==> src/rtl/matrix_scan_pkg.sv <==
// Shared types and helpers for the LED matrix scan controller.
// Mode encoding and the index-width function used by ports and counters.
package matrix_scan_pkg;

  typedef enum logic {
    MODE_WALK = 1'b0,
    MODE_DISP = 1'b1
  } mode_e;

  function automatic int idx_w(input int n);
    return (n < 2) ? 1 : $clog2(n);
  endfunction

endpackage

==> src/rtl/matrix_scanner_onehot_dec.sv <==
// Index to one-hot decoder; all-zero when disabled.
// An index at or beyond N shifts out and also yields all-zero.
module onehot_dec
  import matrix_scan_pkg::*;
#(
  parameter int N = 2
) (
  input  logic [idx_w(N)-1:0] idx,
  input  logic                en,
  output logic [N-1:0]        onehot
);

  // Shift a single set bit into position when enabled
  always_comb begin
    onehot = '0;
    if (en) onehot = N'(1) << idx;
  end

endmodule

==> src/rtl/matrix_scanner.sv <==
// ROWSxCOLS LED matrix scanner: dot-walk or double-buffered display.
// All outputs are registered from next-state on the index edge.
module matrix_scanner
  import matrix_scan_pkg::*;
#(
  parameter int ROWS       = 5,
  parameter int COLS       = 7,
  parameter int STEP_DIV   = 8388608,
  parameter int SCAN_DIV   = 50000,
  parameter bit ACTIVE_LOW = 1'b0
) (
  input  logic                   CLOCK_50,
  input  logic                   rst,
  input  logic                   en,
  input  logic                   mode,
  input  logic                   wr_en,
  input  logic [idx_w(ROWS)-1:0] wr_row,
  input  logic [COLS-1:0]        wr_data,
  input  logic                   commit,
  output logic                   commit_pending,
  output logic                   frame_start,
  output logic [ROWS-1:0]        row,
  output logic [COLS-1:0]        column
);

  localparam int RW = idx_w(ROWS);
  localparam int CW = idx_w(COLS);
  localparam int DMAX = (STEP_DIV > SCAN_DIV) ? STEP_DIV : SCAN_DIV;
  localparam int PW = idx_w(DMAX);

  localparam logic [RW-1:0] ROW_LAST  = RW'(ROWS - 1);
  localparam logic [CW-1:0] COL_LAST  = CW'(COLS - 1);
  localparam logic [PW-1:0] STEP_LAST = PW'(STEP_DIV - 1);
  localparam logic [PW-1:0] SCAN_LAST = PW'(SCAN_DIV - 1);

  localparam logic [ROWS-1:0] ROW_POL = ACTIVE_LOW ? '1 : '0;
  localparam logic [COLS-1:0] COL_POL = ACTIVE_LOW ? '1 : '0;

  logic [PW-1:0]   pc;
  logic [RW-1:0]   row_idx;
  logic [CW-1:0]   col_idx;
  logic            en_q;
  mode_e           mode_q;
  logic [COLS-1:0] shadow [ROWS];
  logic [COLS-1:0] front  [ROWS];

  logic [PW-1:0]   pc_last;
  logic [PW-1:0]   pc_nxt;
  logic [RW-1:0]   row_ok;
  logic [RW-1:0]   row_nxt;
  logic [CW-1:0]   col_ok;
  logic [CW-1:0]   col_nxt;
  logic            restart;
  logic            tick;
  logic            boundary;
  logic            copy;
  logic            pend_nxt;
  logic            fs_nxt;
  logic            walk_en;
  logic [ROWS-1:0] row_oh;
  logic [COLS-1:0] col_oh;
  logic [COLS-1:0] disp_col;
  logic [COLS-1:0] col_out;

  // Next-state for prescaler, scan indices, frame boundary and commit
  always_comb begin
    pc_last  = (mode == MODE_DISP) ? SCAN_LAST : STEP_LAST;
    restart  = en && (!en_q || (mode_e'(mode) != mode_q));
    row_ok   = (row_idx > ROW_LAST) ? '0 : row_idx;
    col_ok   = (col_idx > COL_LAST) ? '0 : col_idx;
    tick     = en && !restart && (pc == pc_last);
    pc_nxt   = '0;
    row_nxt  = row_ok;
    col_nxt  = col_ok;
    boundary = 1'b0;
    if (en && !restart && (pc < pc_last)) pc_nxt = pc + 1'b1;
    if (!en || restart) begin
      row_nxt = '0;
      col_nxt = '0;
    end else if (mode == MODE_DISP) begin
      col_nxt = '0;
      if (tick) begin
        if (row_ok == ROW_LAST) begin
          row_nxt  = '0;
          boundary = 1'b1;
        end else begin
          row_nxt = row_ok + 1'b1;
        end
      end
    end else if (tick) begin
      if (col_ok == COL_LAST) begin
        col_nxt = '0;
        if (row_ok == ROW_LAST) begin
          row_nxt  = '0;
          boundary = 1'b1;
        end else begin
          row_nxt = row_ok + 1'b1;
        end
      end else begin
        col_nxt = col_ok + 1'b1;
      end
    end
    copy     = (commit_pending || commit) && (boundary || !en);
    pend_nxt = (commit_pending || commit) && !copy;
    fs_nxt   = restart || boundary;
  end

  assign walk_en = en && (mode == MODE_WALK);

  onehot_dec #(.N(ROWS)) u_row_dec (
    .idx    (row_nxt),
    .en     (en),
    .onehot (row_oh)
  );

  onehot_dec #(.N(COLS)) u_col_dec (
    .idx    (col_nxt),
    .en     (walk_en),
    .onehot (col_oh)
  );

  // Display column comes from the front buffer as it will be after this edge
  always_comb begin
    disp_col = copy ? shadow[row_nxt] : front[row_nxt];
    col_out  = '0;
    if (walk_en) col_out = col_oh;
    else if (en) col_out = disp_col;
  end

  // Scan state, buffers and registered outputs
  always_ff @(posedge CLOCK_50) begin
    if (rst) begin
      pc             <= '0;
      row_idx        <= '0;
      col_idx        <= '0;
      en_q           <= 1'b0;
      mode_q         <= MODE_WALK;
      commit_pending <= 1'b0;
      frame_start    <= 1'b0;
      row            <= ROW_POL;
      column         <= COL_POL;
      for (int i = 0; i < ROWS; i++) begin
        shadow[i] <= '0;
        front[i]  <= '0;
      end
    end else begin
      pc             <= pc_nxt;
      row_idx        <= row_nxt;
      col_idx        <= col_nxt;
      en_q           <= en;
      mode_q         <= mode_e'(mode);
      commit_pending <= pend_nxt;
      frame_start    <= fs_nxt;
      row            <= row_oh ^ ROW_POL;
      column         <= col_out ^ COL_POL;
      if (copy) begin
        for (int i = 0; i < ROWS; i++) front[i] <= shadow[i];
      end
      if (wr_en && (wr_row <= ROW_LAST)) shadow[wr_row] <= wr_data;
    end
  end

endmodule
==> config.mk <==
export PLATFORM = asap7
export DESIGN_NAME = matrix_scanner
export DESIGN_NICKNAME = d
export VERILOG_FILES = /design/src/rtl/matrix_scan_pkg.sv /design/src/rtl/matrix_scanner_onehot_dec.sv /design/src/rtl/matrix_scanner.sv
export SDC_FILE = /design/constraint.sdc
export NUM_CORES = 1
export LEC_CHECK = 0
export BUFFER_PORTS_ARGS = -buffer_cell BUFx2_ASAP7_75t_R
export CELL_PAD_IN_SITES_DETAIL_PLACEMENT = 0
export CELL_PAD_IN_SITES_GLOBAL_PLACEMENT = 2
export CORE_MARGIN = 2
export CORE_UTILIZATION = 45
export CORNER = TC
export CTS_BUF_LIST = BUFx8_ASAP7_75t_R
export CTS_CLUSTER_DIAMETER = 50
export DETAILED_ROUTE_END_ITERATION = 16
export PLACE_DENSITY_LB_ADDON = 0.08
export SLEW_MARGIN = 25
export SYNTH_ARGS = -nofsm -noshare
export SYNTH_HDL_FRONTEND = slang
export SYNTH_SLANG_ARGS = --single-unit
==> constraint.sdc <==
# times in ps, capacitances in fF
create_clock -name CLOCK_50 -period 1330 [get_ports CLOCK_50]
set_clock_uncertainty 15 [all_clocks]
set_input_delay 0 -clock CLOCK_50 [delete_from_list [all_inputs] [get_ports CLOCK_50]]
set_output_delay 0 -clock CLOCK_50 [all_outputs]
set_load 5 [all_outputs]
== Yosys cells after proc, flatten, opt, wreduce, memory -nomap -nowiden ==
Memory sizes are Yosys's and may differ from the RTL's.
Index checks and enable logic that the tools add are counted.

* Add/subtract/negate cells: 3
* Order comparisons: 4
* Eq/ne operators: 4
* Shift operators: 2
* Multiplexer cells: 38
* Bitwise logic cells: 8
* Reduce and logical (&&, ||, !) cells: 20

{| class="wikitable"
|+ Operators with widths
! kind !! count
|-
| 2-to-1 mux 7 bit || 9
|-
| 2-to-1 mux 3 bit || 13
|-
| adder 23 x 1 -> 23 bit, second input constant || 1
|-
| equality test 23 bit || 1
|-
| < comparator 23 bit || 1
|-
| 2-to-1 mux 23 bit || 1
|-
| 2-to-1 mux 1 bit || 15
|-
| logical AND 1 bit || 8
|-
| OR reduction 7 bit || 1
|-
| << shifter 1 x 3 -> 7 bit, first input constant || 1
|-
| adder 3 x 1 -> 3 bit, second input constant || 2
|-
| equality test 3 bit, second input constant || 2
|-
| greater-than comparator 3 bit, second input constant || 2
|-
| logical OR 1 bit || 5
|-
| bitwise OR 1 bit || 5
|-
| << shifter 1 x 3 -> 5 bit, first input constant || 1
|-
| zero test 1 bit || 4
|-
| OR reduction 2 bit || 2
|-
| less-or-equal comparator 3 bit, second input constant || 1
|-
| NOT 1 bit || 3
|-
| inequality test 1 bit || 1
|}

* Bits in registers: 45
* Bits in writable memories: 70
* Bits of input ports: 16
* Output and inout bits: 14
* Word-level logic and storage cells: 90
* Memories kept: 2

{| class="wikitable"
|+ Memory list
! memory !! depth !! width !! rd ports !! clocked after Yosys merged registers in !! write ports !! line !! source
|-
| front || 5 || 7 || 1 || 0 || 5 || matrix_scanner.sv:45 || <nowiki>logic [COLS-1:0] front [ROWS];</nowiki>
|-
| shadow || 5 || 7 || 6 || 0 || 5 || matrix_scanner.sv:44 || <nowiki>logic [COLS-1:0] shadow [ROWS];</nowiki>
|}

== Longest topological paths before layout ==
Gate-level depths: netlist (run 1).

* Depth in word-level cells: 15
* Depth in mapped cells: 12

== Modules after synthesis ==
A second synthesis (run 1) with hierarchy kept.

* Cells, all modules: 644
* Area total of the unflattened synthesis: 82.873 um^2

{| class="wikitable"
|+ Modules (own cells, without submodules)
! module !! instances !! cells an instance !! area each (um^2) !! sequential area each (um^2)
|-
| matrix_scanner || 1 || 624 || 81.021 || 33.534
|-
| onehot_dec at u_col_dec || 1 || 11 || 1.064 || 0.000
|-
| onehot_dec at u_row_dec || 1 || 9 || 0.787 || 0.000
|}

== Worst setup path before layout (run 1) ==
No wires, ideal clock.

* Path type: reg-to-reg
* Start: register pc[4]
* End: register pc[21]
* Data arrival time: 428.9 ps
* Setup slack: 865.8 ps
* Stages on the path, launching flop included: 10
* Path buffers: 0
* Period minus slack after synthesis: 464.2 ps
* Cell sequence: DFFHQNx1 > OR5x1 > OR5x1 > OR5x1 > OR3x1 > OR2x2 > OR3x1 > OR2x2 > NAND2x1 > AND3x1

* Longest elaborated chain between the ends: 4
* Elaborated cells between the ends (all ways): 5
* Those cells by class: 1 x add/sub; 1 x order compare; 1 x bitwise; 2 x reduce/logical

{| class="wikitable"
|+ Ends and longest elaborated chain
! what !! line !! source
|-
| start: declaration || matrix_scanner.sv:39 || <nowiki>logic [PW-1:0] pc;</nowiki>
|-
| start signal: assignment || matrix_scanner.sv:147 || <nowiki>pc <= pc_nxt;</nowiki>
|-
| < comparator 23 bit || matrix_scanner.sv:76 || <nowiki>if (en && !restart && (pc < pc_last)) pc_nxt = pc + 1'b1;</nowiki>
|-
| logical AND 1 bit || matrix_scanner.sv:76 ||
|-
| NOT 1 bit (no source line) || -- ||
|-
| OR reduction 2 bit (no source line) || -- ||
|}

Parallel ways exist; a longest one is shown, timed or not.
A chain may end at the register's enable or synchronous reset.

== Worst setup path after layout (run 1) ==
* Start: register pc[0]
* End: register column[3]

* Longest elaborated chain between the ends: 10
* Elaborated cells between the ends (all ways): 21
* Those cells by class: 1 x eq/ne; 1 x shift; 14 x mux; 3 x reduce/logical; 2 x memory

{| class="wikitable"
|+ Ends and longest elaborated chain
! what !! line !! source
|-
| equality test 23 bit (*) || matrix_scanner.sv:71 || <nowiki>tick = en && !restart && (pc == pc_last);</nowiki>
|-
| logical AND 1 bit (*) || matrix_scanner.sv:71 ||
|-
| branches (longest 7 deep; another with memory read (5 x 7 bit)) || -- ||
|-
| 2-to-1 mux 7 bit (*) || matrix_scanner.sv:126 || <nowiki>if (walk_en) col_out = col_oh;</nowiki>
|-
| end signal: assignment || matrix_scanner.sv:155 || <nowiki>column <= col_out ^ COL_POL;</nowiki>
|-
| end: declaration || matrix_scanner.sv:23 || <nowiki>output logic [COLS-1:0] column</nowiki>
|}

Every way passes the cells marked *.

==> results of run 1 <==
## final cells by class
class / count / area, um^2 / share of cell area (%)
Sequential cell: 115 / 33.5 / 37.4
Multi-Input combinational cell: 395 / 39.4 / 43.9
Clock buffer: 21 / 3.67 / 4.10
Inverter: 89 / 3.89 / 4.34
Timing Repair Buffer: 77 / 5.66 / 6.31
Tap cell: 96 / 2.80 / 3.12
Clock inverter: 10 / 0.700 / 0.781
## metal layers
| layer | vias up | global-route usage, % | routed length, um |
|---|---|---|---|
| M1 | 2276 | - | - |
| M7 | - | 0 | 0 |
| M5 | 0 | 1.68 | 22 |
| M3 | 186 | 11.2 | 685 |
| M4 | 21 | 1.97 | 105 |
| M2 | 2910 | 15.6 | 703 |
| M6 | 0 | 0 | 0 |
## final timing paths
path / slack [ps] / end / startpoint
hold / removal: 2 / commit_pending / commit
setup / recovery: 827 / column[3] / pc[0]
hold reg to reg: 41 / front[4][5] / front[4][5]
setup reg to reg: 827 / column[3] / pc[0]
## sequential cells by signal, summed over array words and instances, names as in the netlist
register	cells
col_idx	3
row_idx	3
front	35
pc	23
en_q	1
shadow	35
row	5
column	7
commit_pending	1
frame_start	1
mode_q	1
## power by group
group	internal [mW]	leakage, nW	switching, mW	total (mW)
combinational	0.00901	51.1	0.00966	0.0187
sequential	0.107	25.5	0.00215	0.109
clock	0.0556	5.73	0.0413	0.0969
## kinds of logic (layout without fill, tap and decap cells)
group,count (synthesis),count (layout),share of synthesized area (%)
and+or+nand+nor,230,230,26.4
AOI/OAI and AO/OA,160,160,21.9
xor gates and xnor gates,5,5,1.00
buffers and inverters,131,197,8.73
DFF,115,115,42.0
## worst reg2reg max path, stage by stage, from the launching register on
cell and delay, ps:
DFFHQNx1 69, OR4x1 60, AOI211x1 37, AND3x1 37, AO32x2 31, BUFx3 78
AND2x2 68, AOI21x1 11, AND3x1 23, OR4x1 38, AO32x1 31
## stage by stage
step           cell area [um^2]  std cells  hold slack (ps)  power [mW]
5_1_grt                    89.6        803             1.86       0.231
2_1_floorplan              79.9        641            -6.80       0.126
3_5_place_dp               82.0        727             17.3       0.129
4_1_cts                    89.6        803            0.842       0.226
3_3_place_gp               82.0        727             17.0       0.129
6_report                   89.6        803             2.31       0.225
## cells in the mapped netlist
master      n
AOI211x1    2
AOI221x1    1
OAI21x1    25
AOI22x1     1
NOR2x1     12
AOI21x1    10
AO32x1      4
AO21x1     38
OR5x1       7
AND5x1      3
AND2x2     28
AO221x1     3
OA21x2     32
INVx1      89
AND4x1      8
XOR2x2      2
OA211x2    42
AND3x1     32
DFFHQNx1  115
OR3x1      41
XNOR2x2     3
NAND3x1     4
OR4x1       9
NAND2x1    72
OR2x2      12
BUFx3       1
BUFx2      41
NOR3x1      2
OAI22x1     2
==> impl_metrics.tcl, run 1 <==
set metrics [dict create \
    p_leak_nw 82.3 \
    die_area_um2 300 \
    post-cts-setup-buffers 0 \
    setup_ws_ps 827 \
    root_buffer "BUFx8" \
    crit_fanout 67 \
    finalSetupViolCount 0 \
    max-slew-margin-rel_pct 35.7 \
    hold-path-cell-count 5 \
    cts_sinks 115 \
    cts_hold_buf 45 \
    crit_cells 10 \
    synth_area_leaders "DFFHQNx1 (42%), NAND2x1 (7.9%), OA211x2 (6.1%)" \
    placementRows 48 \
    gp_congestion 0.553 \
    initial_core_util_pct 46.6 \
    cp_slowest_stage_delay_ps 78 \
    tritoncts "done" \
    critical_path.top_delay_family "simple AND/OR/NAND/NOR gates" \
    cp-start-kind "register" \
    pre_cts_ws_ps 837 \
    crit_type "reg -> reg" \
    port_buffers 29 \
    crit_arrival_ps 543 \
    worst_slew_pin_slew_ps 206 \
    io_pins 30 \
    fin_util_pct 52.3 \
    final_layout_size_suffix_gt1_share_pct 32.1 \
    fin_crit_ps 503 \
    diodes 0 \
    ant_nets 0 \
    ys_seq_area_share_pct 42.0 \
    cts_htree_levels 4 \
    die_w_um 17.3 \
    rsz0062_at_grt "no" \
    final_cell_mix "DFFHQNx1 (115), INVx1 (90), BUFx2 (74), NAND2x1 (72), OA211x2 (42)" \
    hold_violations 0 \
    grt_usage_pct 6.24 \
    hpwl_um 1050 \
    setup_tns_ps 0 \
    slowest_stage "BUFx3" \
    syn_area_um2 79.9 \
    final_common_cell "DFFHQNx1" \
    finalCritPeriodShare_pct 37.8 \
    vias 5393 \
    clkLatencyLatePin_ps 61 \
    drt_pass1_iterations 4 \
    clk_pin_slew_ps 15 \
    area_growth_pct 12.2 \
    required_ps 1370 \
    power-per-cell-area_nw_per_um2 2510 \
    drt-total-wl_um 1520 \
    drc_errors 0 \
    cts_inserted_buffers 17 \
    cts-resized-gates 0 \
    dieHeight_um 17.3 \
    worst-path-buf-inv 1 \
    drv_cap 0 \
    grt.overflow.total 0 \
    ir_drop_mv 0.656 \
    holdCritPathClass "in -> reg" \
    drtIter0Drc 167 \
    grt_pass1_wl_um 2440 \
    grt_pass1_vias 4869 \
    synth_top_area_share_pct 42.0 \
    worst_r2r_path_depth 10 \
    netlist_instances 641 \
    ys_ff_latch 115 \
    synth_nets 657 \
    wl_per_cell_um 1.89 \
    fin_nets 711 \
    ys_warn_count 6 \
    synth_top_cell_by_area "DFFHQNx1" \
    drt-vias-per-instance 6.72 \
    synth_cell_types 29 \
    cts_buffer_depth 2 \
    core_um2 171 \
    status "completed" \
    fmax_ghz 1.99 \
    grt_max_degree 68 \
    syn_avg_cell_area_um2 0.125 \
    end_kind "register" \
    slew_violations 0 \
    fill_cells 921 \
    cp_cell_sequence "OR4x1 -> AOI211x1 -> AND3x1 -> AO32x2 -> BUFx3 -> AND2x2 -> AOI21x1 -> AND3x1 -> OR4x1 -> AO32x1" \
]
(Power assumes the default switching activity.)
==> run 2: changes to the inputs <==
- CORE_UTILIZATION: 45 -> 37
- clock period: 1330 -> 430 ps (I/O delays scaled with it)
==> impl_metrics.tcl, run 2 (same netlist as run 1, synthesis figures left out) <==
set metrics [dict create \
    setup_tns_ps 0 \
    grt_usage_pct 5.71 \
    swShare_pct 23.9 \
    worst_slew_pin_slew_ps 150 \
    fmax_ghz 2.37 \
    vias 5581 \
    cts_sinks 115 \
    io_pins 30 \
    grt_pass1_vias 5107 \
    diodes 0 \
    r2r_setup_slack_ps 9 \
    grt_max_degree 58 \
    rsz0062_at_grt "yes" \
    r2r-end "column[0]" \
    final_area_um2 93.8 \
    drt_pass1_iterations 4 \
    placementRows 53 \
    cts_htree_levels 4 \
    hold_violations 0 \
    fin_nets 753 \
    drt-total-wl_um 1620 \
    slew_violations 0 \
    wl_per_cell_um 1.89 \
    final_layout_size_suffix_gt1_share_pct 35.9 \
    r2r_start "pc[16]" \
    finalSetupViolCount 0 \
    drc_errors 0 \
    largest_registers "front x35, shadow x35, pc x23" \
    p_leak_nw 90.8 \
    cp_cell_sequence "OR4x1 -> OA21x2 -> OR5x1 -> OR2x2 -> XNOR2x2 -> AND2x2 -> OA211x2 -> OR5x1 -> OA211x2" \
    cts_inserted_buffers 17 \
    holdCritPathClass "in -> reg" \
    grt.overflow.total 0 \
    ant_nets 0 \
    crit_path_start "pc[16]" \
    power.internal_uw 526 \
    drv_cap 0 \
    crit_type "reg -> reg" \
    crit_arrival_ps 462 \
    drt-vias-per-instance 6.53 \
    clkLatencyLatePin_ps 62 \
    end_kind "register" \
    dpl_cell_area_um2 85.7 \
    pwr-share-clk_pct 42.3 \
    port_buffers 29 \
    final_cell_mix "DFFHQNx1 (115), INVx1 (90), NAND2x1 (72), BUFx2 (72), BUFx3 (43)" \
    max-slew-margin-rel_pct 53.2 \
    clk_pin_slew_ps 14 \
    tritoncts "done" \
    cp_slowest_stage_delay_ps 66 \
    die_w_um 18.7 \
    hpwl_um 1170 \
    fill_cells 1102 \
    cp-start-kind "register" \
    drtIter0Drc 124 \
    gp_congestion 0.565 \
    worst_r2r_path_depth 9 \
    core_um2 209 \
    area_growth_pct 17.4 \
    switching_power_uw 166 \
    p_total_uw 692 \
    power-per-cell-area_nw_per_um2 7380 \
    dieHeight_um 18.7 \
    finalCritPeriodShare_pct 98.0 \
    initial_core_util_pct 38.1 \
    regArea_um2 33.5 \
    grt_pass1_wl_um 2590 \
    root_buffer "BUFx8" \
    status "completed" \
    worst_setup_path_endpoint "column[0]" \
    required_ps 470 \
    p_seq_share_pct 48.9 \
    comb_power_share_pct 8.8 \
    multi_input_area_um2 39.4 \
    slowest_stage "DFFHQNx1" \
    final_common_cell "DFFHQNx1" \
    ir_drop_mv 2.51 \
    crit_fanout 8 \
    die_area_um2 349 \
    fin_crit_ps 421 \
    cts_buffer_depth 2 \
]
## run 2: critical path: cells and delay by family, from the launching register on
family | cells | cell delay (ps)
and+or+nand+nor | 5 | 202
AOI/OAI and AO/OA | 3 | 92
xor gates and xnor gates | 1 | 37
DFF | 1 | 66
## run 2: stage by stage
step / instances / hold WS [ps] / setup slack, ps / util [%]
CTS: 849 / 0.574 / 3.29 / 44.5
floorplan: 641 / -6.80 / -17.1 / -
finish: 855 / 2.26 / 8.69 / 44.8
detailed placement: 774 / 17.8 / 2.93 / 40.9
global placement: 774 / 17.4 / 9.19 / 40.9
global route: 855 / 1.02 / -1.47 / 44.8
## run 2: worst min path at each step
stage / startpoint / end / slack, ps / depth (start not counted)
6_report: en / en_q / 2 / 4
4_1_cts: en / en_q / 0.6 / 4
2_1_floorplan: wr_data[0] / shadow[1][0] / -7 / 1
3_3_place_gp: wr_data[6] / shadow[1][6] / 17 / 2
5_1_grt: en / column[0] / 1 / 4
3_5_place_dp: wr_data[6] / shadow[2][6] / 18 / 2
## run 2: power by group through the flow
stage	combinational, mW	clock (mW)	sequential (mW)
3_3_place_gp	0.0560	0	0.348
3_5_place_dp	0.0559	0	0.348
6_report	0.0610	0.293	0.338
4_1_cts	0.0614	0.297	0.338
2_1_floorplan	0.0438	0	0.347
5_1_grt	0.0648	0.306	0.339
## run 2: timing repair
action                                 CTS  global route
hold buffers                            43             0
gates resized for setup                  0             1
setup buffers                            1             6
pin swaps                                1             3
endpoints found under the hold margin   49             0
setup endpoints to repair                1             4
## run 2: final cells by class
| class | count | share of cell area, % |
|---|---|---|
| sequential | 115 | 35.8 |
| inverter | 89 | 4.17 |
| timing repair buffer | 119 | 10.2 |
| multi-input combinational | 395 | 42.0 |
| tap | 106 | 3.30 |
| clock buffer | 20 | 3.73 |
| clock inverter | 11 | 0.809 |
## run 2: metal layers
layer	up-vias	wire, um	GRT usage [%]
M6	0	0	0
M4	29	97	1.85
M7	-	0	0
M1	2360	-	-
M5	0	24	1.29
M3	196	682	9.66
M2	2996	815	15.2
==> run 3: changes to the inputs <==
- CORE_ASPECT_RATIO: default -> 2
==> impl_metrics.tcl, run 3 (same netlist as run 1, synthesis figures left out) <==
set metrics [dict create \
    status "completed" \
    vias 5591 \
    drt_pass1_iterations 4 \
    drc_errors 0 \
    placedCellCount 828 \
    power-per-cell-area_nw_per_um2 7140 \
    final_common_cell "DFFHQNx1" \
    die_area_um2 357 \
    cts_sinks 115 \
    largest_registers "front x35, shadow x35, pc x23" \
    end_kind "register" \
    diodes 0 \
    fin_cells 913 \
    max-slew-margin-rel_pct 52.7 \
    comb_power_share_pct 9.1 \
    final_cell_mix "DFFHQNx1 (115), INVx1 (93), BUFx2 (79), NAND2x1 (72), BUFx3 (45)" \
    gp_congestion 0.575 \
    wl_m2_um 558 \
    final_area_um2 96.0 \
    slew_violations 0 \
    required_ps 468 \
    drt-total-wl_um 1760 \
    hold_violations 0 \
    tritoncts "done" \
    wl_per_cell_um 1.92 \
    clk_pin_slew_ps 15 \
    drt-vias-per-instance 6.12 \
    fill_cells 1126 \
    grt_pass1_vias 5449 \
    slowest_stage "DFFHQNx1" \
    hpwl_um 1350 \
    worst_slew_pin_slew_ps 151 \
    crit_type "reg -> reg" \
    core_um2 212 \
    fin_crit_ps 418 \
    setup_tns_ps 0 \
    crit_arrival_ps 456 \
    wl_m4_um 76 \
    cp_slowest_stage_delay_ps 57 \
    switching_power_uw 164 \
    placementRows 76 \
    grt_max_degree 40 \
    cts_htree_levels 4 \
    drtIter0Drc 110 \
    root_buffer "BUFx8" \
    dieHeight_um 24.8 \
    final_layout_size_suffix_gt1_share_pct 36.5 \
    pwr-share-clk_pct 41.5 \
    power.internal_uw 520 \
    fmax_ghz 2.39 \
    cts_inserted_buffers 17 \
    cp-start-kind "register" \
    grt_usage_pct 6.07 \
    ant_nets 0 \
    finalSetupViolCount 0 \
    crit_fanout 11 \
    swShare_pct 24.0 \
    p_leak_nw 92.1 \
    die_w_um 14.4 \
    dpl_cell_area_um2 87.9 \
    cts_buffer_depth 2 \
    io_pins 30 \
    finalCritPeriodShare_pct 97.1 \
    grt.overflow.total 0 \
    ir_drop_mv 2.75 \
    holdCritPathClass "in -> reg" \
    drv_cap 0 \
    fin_nets 764 \
    cp_cell_sequence "XNOR2x2 -> OR3x1 -> OR4x1 -> OR5x1 -> OA21x2 -> AND2x2 -> OA21x2 -> OR4x1 -> AOI21x1 -> BUFx2" \
    initial_core_util_pct 37.7 \
    port_buffers 29 \
    m3_length_um 1070 \
    clkLatencyLatePin_ps 64 \
    grt_pass1_wl_um 2730 \
    area_growth_pct 20.2 \
    rsz0062_at_grt "no" \
    p_seq_share_pct 49.4 \
]
-- run 3: path summary, 6_finish.rpt --
check                                  from           end  slack [ps]  cells after the start
worst max-delay path                 mode_q     column[1]          12                     10
worst max register to register       mode_q     column[1]          12                     10
worst min-delay path                  wr_en  shadow[3][4]           3                      3
worst min register to register  front[4][5]   front[4][5]          41                      1
-- run 3: power groups by stage --
stage	logic (mW)	clock network [mW]	registers [mW]
6_report	0.0625	0.284	0.338
5_1_grt	0.0662	0.299	0.339
4_1_cts	0.0630	0.290	0.338
3_5_place_dp	0.0560	0	0.348
3_3_place_gp	0.0557	0	0.348
2_1_floorplan	0.0438	0	0.347
-- run 3: layout make-up --
cell class / count / area, um^2 / area share, %
clock buffer: 19 / 3.32 / 3.46
timing repair buffer: 130 / 10.6 / 11.0
inverter: 89 / 3.89 / 4.06
sequential: 115 / 33.5 / 34.9
clock inverter: 13 / 0.846 / 0.881
multi-input combinational: 395 / 39.4 / 41.0
tap: 152 / 4.43 / 4.62
-- run 3: repair_timing --
item,in CTS,in global routing
hold buffers,50,0
setup buffers,0,3
setup endpoints to repair,0,3
hold endpoints to repair,50,0
resized for setup,0,0
-- run 3: worst max-delay path, delay by kind of cell, from the launching register on --
kind | cells | cell delay, ps
xor gates and xnor gates | 1 | 40
and+or+nand+nor | 5 | 197
buffers and inverters | 1 | 19
AOI/OAI and AO/OA | 3 | 79
DFF | 1 | 57
-- run 3: routing by layer --
layer	GRT usage (%)	part of all wire, %	up-vias
M1	-	-	2383
M2	9.57	32	3012
M3	15.2	61	157
M4	2.08	4.3	35
M5	1.93	2.7	2
M6	0	0	2
M7	0.141	0.23	-
-- run 3: metrics by stage --
step	total power, mW	hold slack (ps)	utilization [%]	worst slack, ps
after global routing	0.704	0.934	45.4	0.442
after detailed placement	0.404	17.7	41.5	8.16
after floorplan	0.391	-6.80	-	-17.1
after global placement	0.404	17.5	41.5	10.4
after CTS	0.691	0.731	45.2	9.08
final	0.685	2.76	45.4	12.3
